[config.mk]
export PLATFORM = asap7
export DESIGN_NAME = spi_cache_ctrl_fsm
export DESIGN_NICKNAME = d
export VERILOG_FILES = /design/src/rtl/spi_cache_ctrl_fsm.sv
export SDC_FILE = /design/constraint.sdc
export NUM_CORES = 1
export LEC_CHECK = 0
export ABC_AREA = 0
export BUFFER_PORTS_ARGS = -buffer_cell BUFx4_ASAP7_75t_R
export CAP_MARGIN = 40
export CORE_ASPECT_RATIO = 1.2
export CORE_MARGIN = 1
export CORE_UTILIZATION = 28
export CORNER = WC
export CTS_BUF_LIST = BUFx4_ASAP7_75t_R BUFx8_ASAP7_75t_R
export DETAILED_ROUTE_END_ITERATION = 10
export GPL_TIMING_DRIVEN = 0
export HOLD_SLACK_MARGIN = 8.0
export MAX_ROUTING_LAYER = M5
export PLACE_DENSITY = 0.51
export SYNTH_ARGS = -nofsm -noshare
export SYNTH_HDL_FRONTEND = slang
export SYNTH_SLANG_ARGS = --single-unit
[constraint.sdc]
# times in ps, capacitances in fF
create_clock -name clk -period 1105 [get_ports clk]
set_clock_uncertainty 20 [all_clocks]
set_input_delay 165.75 -clock clk [delete_from_list [all_inputs] [get_ports clk]]
set_output_delay 165.75 -clock clk [all_outputs]
set_load 2 [all_outputs]
[src/rtl/spi_cache_ctrl_fsm.sv]
// Read-miss controller for a SPI-flash backed cache: device init with timeout,
// tag lookup, line fill from the SPI engine, response pulse and full invalidate.
module spi_cache_ctrl_fsm #(
    parameter int ADDR_W       = 24,
    parameter int LINE_WORDS   = 4,
    parameter int NUM_LINES    = 64,
    parameter int INIT_TIMEOUT = 1024
) (
    input  logic                          clk,
    input  logic                          rst,
    input  logic                          init_done_i,
    output logic                          init_mode_o,
    output logic                          init_err_o,
    input  logic                          flush_req_i,
    output logic                          flush_busy_o,
    input  logic                          req_valid_i,
    output logic                          req_ready_o,
    input  logic [ADDR_W-1:0]             req_addr_i,
    output logic [ADDR_W-1:0]             lk_addr_o,
    input  logic                          lookup_hit_i,
    output logic                          spi_start_o,
    output logic [ADDR_W-1:0]             spi_addr_o,
    input  logic                          spi_word_valid_i,
    output logic                          fill_we_o,
    output logic [$clog2(LINE_WORDS)-1:0] fill_word_o,
    output logic                          tag_we_o,
    output logic                          inv_we_o,
    output logic [$clog2(NUM_LINES)-1:0]  inv_idx_o,
    output logic                          rsp_valid_o
);

    // state  | meaning
    // INIT   | waiting for SPI device init, timeout counter running
    // IDLE   | accepting requests, or launching a pending flush
    // LOOKUP | tag compare on lk_addr
    // FILL   | line read in progress, one data-array write per SPI word
    // RESP   | one-cycle response pulse
    // FLUSH  | invalidating every line, one per cycle

    localparam int WORD_W = $clog2(LINE_WORDS);
    localparam int LINE_W = $clog2(NUM_LINES);
    localparam int OFF_W  = $clog2(LINE_WORDS * 4);
    localparam int CNT_W  = ($clog2(INIT_TIMEOUT) > 16) ? $clog2(INIT_TIMEOUT) : 16;

    localparam logic [CNT_W-1:0]  CNT_LAST  = CNT_W'(INIT_TIMEOUT - 1);
    localparam logic [WORD_W-1:0] WORD_LAST = WORD_W'(LINE_WORDS - 1);
    localparam logic [LINE_W-1:0] LINE_LAST = LINE_W'(NUM_LINES - 1);

    typedef enum logic [2:0] {
        S_INIT   = 3'd0,
        S_IDLE   = 3'd1,
        S_LOOKUP = 3'd2,
        S_FILL   = 3'd3,
        S_RESP   = 3'd4,
        S_FLUSH  = 3'd5
    } state_t;

    state_t              state_q, state_d;
    logic [CNT_W-1:0]    init_cnt_q, init_cnt_d;
    logic                init_err_q, init_err_d;
    logic                flush_pend_q, flush_pend_d;
    logic [ADDR_W-1:0]   lk_addr_q, lk_addr_d;
    logic [WORD_W-1:0]   word_cnt_q, word_cnt_d;
    logic [LINE_W-1:0]   inv_cnt_q, inv_cnt_d;
    logic                fill_started_q, fill_started_d;

    logic flush_pend;
    logic timeout_hit;
    logic accept;
    logic word_in;
    logic last_word;

    // A flush request arriving in IDLE is treated like one already pending.
    assign flush_pend  = flush_pend_q | flush_req_i;
    assign timeout_hit = (state_q == S_INIT) && !init_done_i && (init_cnt_q == CNT_LAST);
    assign accept      = (state_q == S_IDLE) && !flush_pend && req_valid_i;
    assign word_in     = (state_q == S_FILL) && spi_word_valid_i;
    assign last_word   = word_in && (word_cnt_q == WORD_LAST);

    always_ff @(posedge clk) begin
        if (rst) state_q <= S_INIT;
        else     state_q <= state_d;
    end

    always_comb begin
        state_d = state_q;
        case (state_q)
            S_INIT:   if (init_done_i) state_d = S_IDLE;
            S_IDLE: begin
                if (flush_pend)       state_d = S_FLUSH;
                else if (req_valid_i) state_d = S_LOOKUP;
            end
            S_LOOKUP: state_d = lookup_hit_i ? S_RESP : S_FILL;
            S_FILL:   if (last_word) state_d = S_RESP;
            S_RESP:   state_d = S_IDLE;
            S_FLUSH:  if (inv_cnt_q == LINE_LAST) state_d = S_IDLE;
            default:  state_d = S_INIT;
        endcase
    end

    always_comb begin
        init_cnt_d     = '0;
        init_err_d     = init_err_q | timeout_hit;
        flush_pend_d   = flush_pend;
        lk_addr_d      = accept ? req_addr_i : lk_addr_q;
        word_cnt_d     = '0;
        inv_cnt_d      = '0;
        fill_started_d = (state_q == S_FILL);
        if (state_q == S_INIT)
            init_cnt_d = (init_cnt_q == CNT_LAST) ? init_cnt_q : init_cnt_q + CNT_W'(1);
        if (state_q == S_IDLE && flush_pend)
            flush_pend_d = 1'b0;
        if (state_q == S_FILL)
            word_cnt_d = last_word ? '0 : (word_in ? word_cnt_q + WORD_W'(1) : word_cnt_q);
        if (state_q == S_FLUSH)
            inv_cnt_d = inv_cnt_q + LINE_W'(1);
    end

    always_ff @(posedge clk) begin
        if (rst) begin
            init_cnt_q     <= '0;
            init_err_q     <= 1'b0;
            flush_pend_q   <= 1'b0;
            lk_addr_q      <= '0;
            word_cnt_q     <= '0;
            inv_cnt_q      <= '0;
            fill_started_q <= 1'b0;
        end else begin
            init_cnt_q     <= init_cnt_d;
            init_err_q     <= init_err_d;
            flush_pend_q   <= flush_pend_d;
            lk_addr_q      <= lk_addr_d;
            word_cnt_q     <= word_cnt_d;
            inv_cnt_q      <= inv_cnt_d;
            fill_started_q <= fill_started_d;
        end
    end

    // Strobes are gated by rst so a reset landing mid-FILL/FLUSH writes nothing.
    always_comb begin
        init_mode_o  = 1'b0;
        init_err_o   = 1'b0;
        flush_busy_o = 1'b0;
        req_ready_o  = 1'b0;
        spi_start_o  = 1'b0;
        fill_we_o    = 1'b0;
        tag_we_o     = 1'b0;
        inv_we_o     = 1'b0;
        rsp_valid_o  = 1'b0;
        if (rst) begin
            init_mode_o = 1'b1;
        end else begin
            init_err_o = init_err_q | timeout_hit;
            case (state_q)
                S_INIT: init_mode_o = 1'b1;
                S_IDLE: req_ready_o = !flush_pend;
                S_FILL: begin
                    spi_start_o = !fill_started_q;
                    fill_we_o   = spi_word_valid_i;
                    tag_we_o    = last_word;
                end
                S_RESP: rsp_valid_o = 1'b1;
                S_FLUSH: begin
                    flush_busy_o = 1'b1;
                    inv_we_o     = 1'b1;
                end
                default: ;
            endcase
        end
    end

    assign lk_addr_o   = lk_addr_q;
    assign spi_addr_o  = {lk_addr_q[ADDR_W-1:OFF_W], {OFF_W{1'b0}}};
    assign fill_word_o = word_cnt_q;
    assign inv_idx_o   = inv_cnt_q;

endmodule

# Word level (Yosys, flattened, before mapping)

Cells that the tools add are included.

Memory bits (writable): 0
Latch bits: 0
Bits in read-only memories: 0
Word-level logic and storage cells: 66
Bits in registers: 54
Output and inout bits: 65
Memories kept: 0
Bits of input ports: 31

$lt $le $gt $ge: 0
Eq/ne operators: 12
Reduce and logical (&&, ||, !) cells: 16
Mux-type cells: 22
Add/sub/neg operators: 3
Multipliers: 0
Divide/modulo/power cells: 0
Bitwise logic cells: 5
Shifts and indexed selects: 0

Operators by type and width:

| operator                | count |
|---|---|
| $mux W3                 | 6 |
| $pmux W3 S6             | 1 |
| $add A16 B1 Y16 const B | 1 |
| $eq A16 B10 Y1 const B  | 1 |
| $mux W1                 | 15 |
| $logic_and A1 B1 Y1     | 7 |
| $add A6 B1 Y6 const B   | 1 |
| $eq A3 B2 Y1 const B    | 2 |
| $eq A3 B3 Y1 const B    | 2 |
| $eq A6 B6 Y1 const B    | 1 |
| $reduce_or A2 Y1        | 3 |
| $ne A2 B2 Y1 const B    | 2 |
| $reduce_and A4 Y1       | 1 |
| $eq A3 B1 Y1 const B    | 1 |
| $logic_not A1 Y1        | 3 |
| $logic_not A3 Y1        | 1 |
| $ne A3 B3 Y1 const B    | 1 |
| $not A1 Y1              | 3 |
| $reduce_or A3 Y1        | 1 |
| $add A2 B1 Y2 const B   | 1 |
| $eq A2 B2 Y1 const B    | 1 |
| $ne A2 B1 Y1 const B    | 1 |
| $or A1 B1 Y1            | 2 |

# Logic depth before layout (Yosys ltp)

Gate-level depths: netlist of run 1.

Depth after elaboration: 5
Gate-level depth with buffers: 7
Mapped depth without buffers: 5

# Least setup slack after synthesis of run 1

OpenSTA, ideal clock, no wires.

Path type: input-to-output
Start point: input port rst
End point: output port tag_we_o
Required time: 919.2 ps
Stages on the path: 5
Setup slack: 547.8 ps
Arrival time: 371.5 ps
Path buffers: 2
Path through: BUFx2 INVx1 BUFx2 AND2x2 AND4x1

Longest elaborated chain between the ends: 1

Ends and longest elaborated chain:

| what        | RTL line | source |
|---|---|---|
| from (decl) | 10       | `input logic rst,` |
| $mux W1     | 150      | `if (rst) begin` |
| to (decl)   | 26       | `output logic tag_we_o,` |

No other way between the ends.

# Worst setup path after layout of run 1

Start point: register init_cnt_q[2]
End point: output port init_err_o

Longest elaborated chain between the ends: 4

Ends and longest elaborated chain:

| what                   | RTL line | source |
|---|---|---|
| from (decl)            | 59       | `logic [CNT_W-1:0] init_cnt_q, init_cnt_d;` |
| from (signal assigned) | 129      | `init_cnt_q <= init_cnt_d;` |
| $eq A16 B10 Y1         | 75       | `assign timeout_hit = (state_q == S_INIT) && !init_done_i && (init_cnt_q == CNT_LAST);` |
| $logic_and A1 B1 Y1    | 75       |  |
| $or A1 B1 Y1           | 153      | `init_err_o = init_err_q \| timeout_hit;` |
| $mux W1                | n/a      |  |
| to (decl)              | 13       | `output logic init_err_o,` |

No other way between the ends.

==> impl_results.md, run 1 <==
- Largest stage delay on the critical path: 106 ps
- Area after DPL: 50.4 µm²
- DRC violations left: 0
- Adder-cell area share of the yosys netlist: 0%
- Design Power: 0.102 mW
- Die height: 14.8 µm
- Slew @ Worst Pin: 95.0 ps
- Critical Path Stages: 7
- Final #Nets: 449
- CTS tree: built
- Tcrit/Tclk final: 59.5%
- Crit-path cells: OR5x1, BUFx3, NOR3x1, AND2x2, NAND2x1, AOI21x1, BUFx4
- Slew Viols, Final: 0
- Async set or reset register ratio after synthesis: 0%
- CTS Buf Count: 5
- Clk sinks: 54
- Count leader, synth: BUFx2
- Die ar.: 188 µm²
- Initial Util: 28.5%
- Critical Path AT: 471 ps
- Hold Path Stages: 1
- RSZ-0062 raised after global routing: no
- Maximum clock frequency: 1520 MHz
- IO buf count: 89
- DP Worst Slack: 473 ps
- Syn. warnings: 1
- Layout area overhead: 33.6%
- Post-Syn Area: 38.5 µm²
- Hold slack: 54.5 ps
- Static Leak: 848 nW
- Mean Syn Cell Area: 0.121 µm²
- Gp weighted congestion: 0.547
- Fillers: 713
- First-pass GRT wire length: 1300 µm
- Post-synth top area share: 40.9%
- GRT Residual Overflow: 0
- Horiz. Die Dim: 12.7 µm
- CP bufs+invs: 2
- Worst VDD drop: 0.777 mV
- Final worst slack: 448 ps
- Number of antenna repair diodes: 0
- Setup TNS: 0 ps
- Detailed-route via count: 2792
- Post-synthesis sequential area ratio: 40.9%
- Average wire per standard cell: 1.58 µm
- Fin. Hold Viols: 0
- Routed WL: 808 µm
- Antenna viol nets, final: 0
- CP Max Fanout: 8
- Max-slew headroom: 70.3%
- Post-cts hold buffer count: 0
- Largest family of logic cells by synthesized area: compound AO/OA/AOI/OAI gates
- Outcome: completed
- Post-synthesis compound-gate area fraction: 19.6%
- Critical path type: reg2out
- Max-cap viol count: 0
- Pwr/cell area: 1990 mW/mm²
- Area occupied by multi-input gates: 15.9 µm²
- First drt pass iteration count: 3
- Via density: 5.44
- GRT Util Overall: 6.84%
- Quantity of gates resized following cts: 0
- IO Count: 96
- Worst-path clk slew: 43 ps
- H-tree levels: 2
- DPL Wire Length: 639 µm
- WL M2: 320 µm
- Largest net degree at the start of global routing: 17
- Leading register cell type out of synthesis: DFFHQNx1
- Layout Cells excl Fill: 513
- CTS Buffer Depth: 2
- Crit. End Element: output pin
- Placed cells: 505
- FF+latch count, synth: 54
- Initial DRC count: 27
- Storage element area: 15.7 µm²
- Biggest area consumer among synthesized cells: DFFHQNx1
- Xor/xnor share of the synthesized area: 2.50%
- Post-route cell area: 51.4 µm²
- Reg2reg path depth: 6
- Area contributors post-synth: DFFHQNx1 41%, BUFx2 13%, OA211x2 8.5%
- Synth unique cells: 27
- Simple-gate share of the synthesized area: 19.3%
- Synth cell count leaders: 67 x BUFx2, 54 x DFFHQNx1, 41 x INVx1
- Wire length on M3: 356 µm
- Share of cells above drive strength 1: 53.2%
- Root buf cell: BUFx4
- Post-Synthesis Cells: 319
- Top Family by Delay on Critical Path: simple AND/OR/NAND/NOR gates
- Placement Rows: 47
- Vias in the first global route: 2766
- CP max-delay cell: DFFHQNx1
- Min cycle time layout: 657 ps
- Endpoints failing setup: 0
- Latest clock arrival within the worst-skew pair: 86 ps
- CORE AREA: 135 µm²
- Worst EP required: 919 ps
- Fin util: 38.1%
- Worst setup SP type: flip-flop
- Worst hold path type: reg2reg
- Setup Buffers After CTS: 0
- WL M4: 44 µm
==> flip-flops by register name (all words and copies together), names as in the netlist <==
register / cells
lk_addr_o: 24
init_cnt_q: 16
fill_started_q: 1
fill_word_o: 2
flush_pend_q: 1
init_err_q: 1
state_q: 3
inv_idx_o: 6
==> layout by cell type (no fill, tap or decap), types with 4 or more instances in the layout <==
master    instances
OR3x1             9
AO21x1           29
BUFx2            67
AND2x2           11
TIELOx1           4
OR2x2             7
BUFx4            94
OR4x1             5
NAND2x1          14
XOR2x2            4
NOR2x1            4
DFFHQNx1         54
INVx1            41
AND3x1           21
OAI21x1           5
OA211x2          28
==> worst paths after layout <==
check / startpoint / end / slack [ps]
setup reg to reg: init_cnt_q[2]$_SDFFE_PP0N_ / init_cnt_q[15]$_SDFFE_PP0N_ / 611
hold / removal: init_err_q$_DFF_P_ / init_err_q$_DFF_P_ / 54
hold reg to reg: init_err_q$_DFF_P_ / init_err_q$_DFF_P_ / 54
setup / recovery: init_cnt_q[2]$_SDFFE_PP0N_ / init_err_o / 448
==> cell type report <==
type / instances / share of cell area, %
Inverter: 41 / 3.49
Timing Repair Buffer: 89 / 17.7
Sequential cell: 54 / 30.6
Clock inverter: 1 / 0.199
Clock buffer: 7 / 1.67
Buffer: 68 / 9.67
Multi-Input combinational cell: 155 / 31.0
Tie cell: 4 / 0.340
Tap cell: 94 / 5.33
==> report_power, final <==
group	total (mW)	leakage, nW	switching [mW]	internal (mW)
clock	0.0261	16.6	0.0145	0.0117
combinational	0.0262	693	0.0110	0.0144
sequential	0.0502	138	0.00115	0.0489
total	0.102	848	0.0266	0.0750
==> per-layer routing <==
metal | track usage, % | up-vias | share of wire (%)
M1 | - | 1198 | -
M2 | 11.2 | 1395 | 40
M3 | 9.25 | 130 | 44
M4 | 1.57 | 69 | 5.4
M5 | 4.07 | 0 | 11
M6 | - | 0 | 0
M7 | - | - | 0
==> cells by family (layout without fill, tap and decap cells) <==
logic type | count (synthesis) | count (layout)
AOI/OAI and AO/OA | 70 | 70
buffers and inverters | 109 | 206
other | 1 | 4
DFF | 54 | 54
xor gates and xnor gates | 6 | 6
and+or+nand+nor | 79 | 79
No activity file was read; power rests on OpenSTA's default activity.
==> run 2, diff against run 1 <==
--- a/config.mk
+++ b/config.mk
@@ -17,7 +17,7 @@
 export GPL_TIMING_DRIVEN = 0
 export HOLD_SLACK_MARGIN = 8.0
 export MAX_ROUTING_LAYER = M5
-export PLACE_DENSITY = 0.51
+export PLACE_DENSITY = 0.53
 export SYNTH_ARGS = -nofsm -noshare
 export SYNTH_HDL_FRONTEND = slang
 export SYNTH_SLANG_ARGS = --single-unit
==> constraint.sdc (replaced) <==
# times in ps, capacitances in fF
create_clock -name clk -period 560 [get_ports clk]
set_clock_uncertainty 20 [all_clocks]
set_input_delay 84 -clock clk [delete_from_list [all_inputs] [get_ports clk]]
set_output_delay 84 -clock clk [all_outputs]
set_load 2 [all_outputs]
==> impl_results.md, run 2 (same netlist as run 1, synthesis figures left out) <==
- Largest register FFs: 24
- Min cycle time layout: 541 ps
- WL M2: 319 µm
- Max-cap viol count: 0
- Root buf cell: BUFx4
- Worst EP required: 456 ps
- Latest clock arrival within the worst-skew pair: 86 ps
- Die ar.: 188 µm²
- Critical path type: reg2out
- Number of antenna repair diodes: 0
- Maximum clock frequency: 1850 MHz
- Outcome: completed
- DP Worst Slack: 70.3 ps
- IO buf count: 89
- Part of the power in registers: 49.9%
- Vias in the first global route: 2807
- Internal power: 0.144 mW
- Final worst slack: 19.0 ps
- First-pass GRT wire length: 1290 µm
- Switching Share: 27.0%
- CORE AREA: 135 µm²
- R2R Setup Slk: 68 ps
- Horiz. Die Dim: 12.7 µm
- Worst hold path type: in2reg
- IO Count: 96
- Clk sinks: 54
- Crit. End Element: output pin
- Design Power: 0.198 mW
- RSZ-0062 raised after global routing: no
- Max-slew headroom: 65.6%
- Clk pwr share: 24.1%
- Antenna viol nets, final: 0
- Via density: 5.60
- Most common cell after layout, fill and taps aside: BUFx4
- First drt pass iteration count: 2
- CP bufs+invs: 2
- Storage element area: 15.7 µm²
- Initial DRC count: 35
- Endpoints failing setup: 0
- GRT Residual Overflow: 0
- Critical Path AT: 437 ps
- Post-route cell area: 52.1 µm²
- Average wire per standard cell: 1.56 µm
- Crit. Startpoint: init_cnt_q[0]$_SDFFE_PP0N_
- Gp weighted congestion: 0.554
- Routed WL: 815 µm
- Die height: 14.8 µm
- Tcrit/Tclk final: 96.6%
- Slew Viols, Final: 0
- Placement Rows: 47
- CP max-delay cell: DFFHQNx1
- R2r startpoint: init_cnt_q[0]$_SDFFE_PP0N_
- WL M4: 38 µm
- Largest net degree at the start of global routing: 17
- Detailed-route via count: 2917
- Worst setup SP type: flip-flop
- Largest stage delay on the critical path: 103 ps
- DPL Wire Length: 632 µm
- Comb power frac: 26.1%
- Worst-path clk slew: 46 ps
- Static Leak: 863 nW
- H-tree levels: 2
- Max layer used: M5
- Area occupied by multi-input gates: 16.1 µm²
- Slew @ Worst Pin: 110 ps
- Pwr/cell area: 3800 mW/mm²
- Top Family by Delay on Critical Path: simple AND/OR/NAND/NOR gates
- Commonest non-fill, non-tap cells in the layout: 93 x BUFx4, 75 x BUFx2, 54 x DFFHQNx1, 40 x INVx1, 29 x AO21x1
- Worst min-delay path startpoint: rst
- Fillers: 708
- GRT Util Overall: 6.71%
- Area after DPL: 50.4 µm²
- Crit-path cells: OR5x1, BUFx6f, NOR3x2, AND2x4, NAND2x1, AOI21x1, BUFx4f
- Share of cells above drive strength 1: 54.6%
- Worst VDD drop: 1.64 mV
- Layout area overhead: 35.5%
- Final #Nets: 457
- CTS Buffer Depth: 2
- DRC violations left: 0
- Switching power: 0.0534 mW
- Fin. Hold Viols: 0
- Wire length on M3: 371 µm
- Setup TNS: 0 ps
- CP Max Fanout: 6
- CTS Buf Count: 5
- CTS tree: built
- Initial Util: 28.5%
run 2: final cells by class:
type                            count  area share (%)
Tap cell                           94            5.26
Clock inverter                      2           0.280
Buffer                             67            9.51
Sequential cell                    54            30.2
Inverter                           41            3.47
Multi-Input combinational cell    155            30.9
Timing Repair Buffer               98            18.7
Clock buffer                        6            1.31
Tie cell                            4           0.336
run 2: worst reg2reg max path, stage by stage (launching register included):
cell and delay [ps]:
DFFHQNx1 103, OR5x1 81, BUFx6f 34, BUFx2 39, OR3x1 56, OR3x1 62, XOR2x2 57, AND2x2 28
run 2: what timing repair did:
action                                  4_1_cts  5_1_grt
setup buffers                                 2        6
resized for setup                             2        3
hold endpoints to repair                      3        0
pin swaps                                     0        1
endpoints found under the setup margin        3        2
hold buffers                                  1        0
run 2: metal layers:
layer / up-vias / global-route usage [%]
M1: 1213 / -
M2: 1502 / 10.7
M3: 128 / 9.47
M4: 74 / 1.42
M5: 0 / 3.96
M6: 0 / -
M7: - / -
run 2: power by group through the flow:
stage                     Combinational [mW]  Clock (mW)  Sequential [mW]
after floorplan                       0.0340           0            0.103
after global placement                0.0511           0            0.103
after detailed placement              0.0513           0            0.103
after CTS                             0.0518      0.0490           0.0989
after global routing                  0.0542      0.0516           0.0990
final                                 0.0516      0.0477           0.0987
run 2: worst paths after layout:
check                                     to  cells after the start
setup / recovery                  init_err_o                      7
hold / removal       state_q[0]$_SDFFE_PP0P_                      3
setup reg to reg  init_cnt_q[9]$_SDFFE_PP0N_                      7
hold reg to reg           init_err_q$_DFF_P_                      1
run 2: stage by stage:
step | cells | util, % | hold slack, ps
4_1_cts | 516 | 38.2 | 19.8
3_3_place_gp | 505 | 37.4 | 55.6
5_1_grt | 521 | 38.6 | 21.3
2_1_floorplan | 322 | - | 61.9
3_5_place_dp | 505 | 37.4 | 55.4
6_report | 521 | 38.6 | 23.5
==> run 3, diff against run 2 <==
==> constraint.sdc (replaced) <==
# times in ps, capacitances in fF
create_clock -name clk -period 560 [get_ports clk]
set_clock_uncertainty 20 [all_clocks]
set_input_delay 84 -clock clk [delete_from_list [all_inputs] [get_ports clk]]
set_output_delay 84 -clock clk [all_outputs]
set_load 10 [all_outputs]
==> impl_results.md, run 3 (same netlist as run 1, synthesis figures left out) <==
- Clk sinks: 54
- Max-cap viol count: 0
- GRT Residual Overflow: 0
- Fillers: 706
- Share of cells above drive strength 1: 54.9%
- Largest register FFs: 24
- Critical Path AT: 444 ps
- Hold slack: 27.8 ps
- Die height: 14.8 µm
- DPL Wire Length: 632 µm
- Fin. Hold Viols: 0
- CP Max Fanout: 8
- Max-slew headroom: 65.8%
- Worst VDD drop: 1.79 mV
- Most common cell after layout, fill and taps aside: BUFx4
- R2R Setup Slk: 84 ps
- Initial DRC count: 27
- Hold Path Stages: 3
- Setup TNS: 0 ps
- DP Worst Slack: 68.5 ps
- DRC violations left: 0
- Post-route cell area: 52.3 µm²
- CORE AREA: 135 µm²
- H-tree levels: 2
- IO Count: 96
- Slew @ Worst Pin: 109 ps
- Pwr/cell area: 4170 mW/mm²
- R2r startpoint: init_cnt_q[4]$_SDFFE_PP0N_
- Endpoints failing setup: 0
- Worst min-delay path startpoint: rst
- Average wire per standard cell: 1.56 µm
- Critical R2R Capture: init_cnt_q[15]$_SDFFE_PP0N_
- Antenna viol nets, final: 0
- Commonest non-fill, non-tap cells in the layout: 93 x BUFx4, 78 x BUFx2, 54 x DFFHQNx1, 40 x INVx1, 29 x AO21x1
- Die ar.: 188 µm²
- GRT Util Overall: 6.79%
- Via density: 5.56
- Static Leak: 870 nW
- Outcome: completed
- Tcrit/Tclk final: 97.9%
- Slew Viols, Final: 0
- CTS Buffer Depth: 2
- IO buf count: 89
- Worst EP required: 456 ps
- CTS tree: built
- First-pass GRT wire length: 1300 µm
- CTS Buf Count: 5
- Min cycle time layout: 548 ps
- Latest clock arrival within the worst-skew pair: 86 ps
- Root buf cell: BUFx4
- Vias in the first global route: 2836
- Area after DPL: 50.4 µm²
- Gp weighted congestion: 0.554
- First drt pass iteration count: 3
- Critical path type: reg2out
- Number of antenna repair diodes: 0
- RSZ-0062 raised after global routing: yes
- Placement Rows: 47
- Layout area overhead: 35.8%
- Detailed-route via count: 2915
- Initial Util: 28.5%
- Worst hold path type: in2reg
- Design Power: 0.218 mW
- Maximum clock frequency: 1820 MHz
- Horiz. Die Dim: 12.7 µm
- Reg2reg path depth: 6
- Final #Nets: 460
- Worst setup SP type: flip-flop
- Final worst slack: 12.0 ps
- Largest net degree at the start of global routing: 19
- Worst-path clk slew: 45 ps
- Crit. End Element: output pin
- Routed WL: 819 µm
- Hold Path Sink: state_q[1]$_SDFFE_PP0P_
run 3: cell count changes in the layout (fill, tap and decap cells not counted):
cell,change
BUFx2,+3
NOR3x1,+1
NOR3x2,-1
BUFx6f,+1
AND4x2,+1
AND4x1,-1
BUFx4f,-1
run 3: worst max path at each step:
stage | start | endpoint | slack [ps]
3_3_place_gp | init_cnt_q[2]$_SDFFE_PP0N_ | init_err_o | 65
4_1_cts | init_cnt_q[3]$_SDFFE_PP0N_ | init_err_o | 4
2_1_floorplan | init_cnt_q[2]$_SDFFE_PP0N_ | init_err_o | 84
3_5_place_dp | init_cnt_q[2]$_SDFFE_PP0N_ | init_err_o | 68
5_1_grt | init_cnt_q[4]$_SDFFE_PP0N_ | init_err_o | -6
6_report | init_cnt_q[4]$_SDFFE_PP0N_ | init_err_o | 12
run 3: what timing repair did:
item / in CTS / in global routing
hold endpoints to repair: 2 / 0
pin swaps: 0 / 1
hold buffers: 1 / 0
gates resized for setup: 4 / 2
setup buffers: 7 / 4
endpoints found under the setup margin: 3 / 2
gates cloned: 0 / 0
run 3: through the flow:
stage	utilization [%]	std cells
global route	38.7	524
finish	38.7	524
CTS	38.4	520
detailed placement	37.4	505
floorplan	-	322
global placement	37.4	505
run 3: layout make-up:
type | instances | area [µm²] | area share (%)
plain buffers | 67 | 4.96 | 9.49
clock buffers | 6 | 0.685 | 1.31
clock inverters | 2 | 0.146 | 0.279
inverters | 41 | 1.81 | 3.46
multi-input cells | 155 | 16.0 | 30.6
flip-flops and latches | 54 | 15.7 | 30.1
well taps | 94 | 2.74 | 5.25
tie cells | 4 | 0.175 | 0.335
repair buffers | 101 | 10.0 | 19.1
run 3: worst max-delay path, stage by stage (launching register included):
cell and delay [ps]:
DFFHQNx1 89, OR5x1 81, BUFx6f 36, NOR3x1 27, AND2x4 39, NAND2x1 17, AOI21x1 26, BUFx6f 42
run 3: power breakdown:
group	total (mW)	internal (mW)	switching, mW	leakage [nW]
clock	0.0476	0.0185	0.0290	13.7
sequential	0.0984	0.0965	0.00172	138
combinational	0.0719	0.0296	0.0416	718
total	0.218	0.145	0.0724	870
run 3: per-layer routing:
layer | vias up | GRT usage (%) | wire length (µm)
M1 | 1220 | - | -
M2 | 1487 | 10.5 | 313
M3 | 134 | 9.75 | 379
M4 | 74 | 1.53 | 42
M5 | 0 | 3.96 | 85
M6 | 0 | - | 0
M7 | - | - | 0
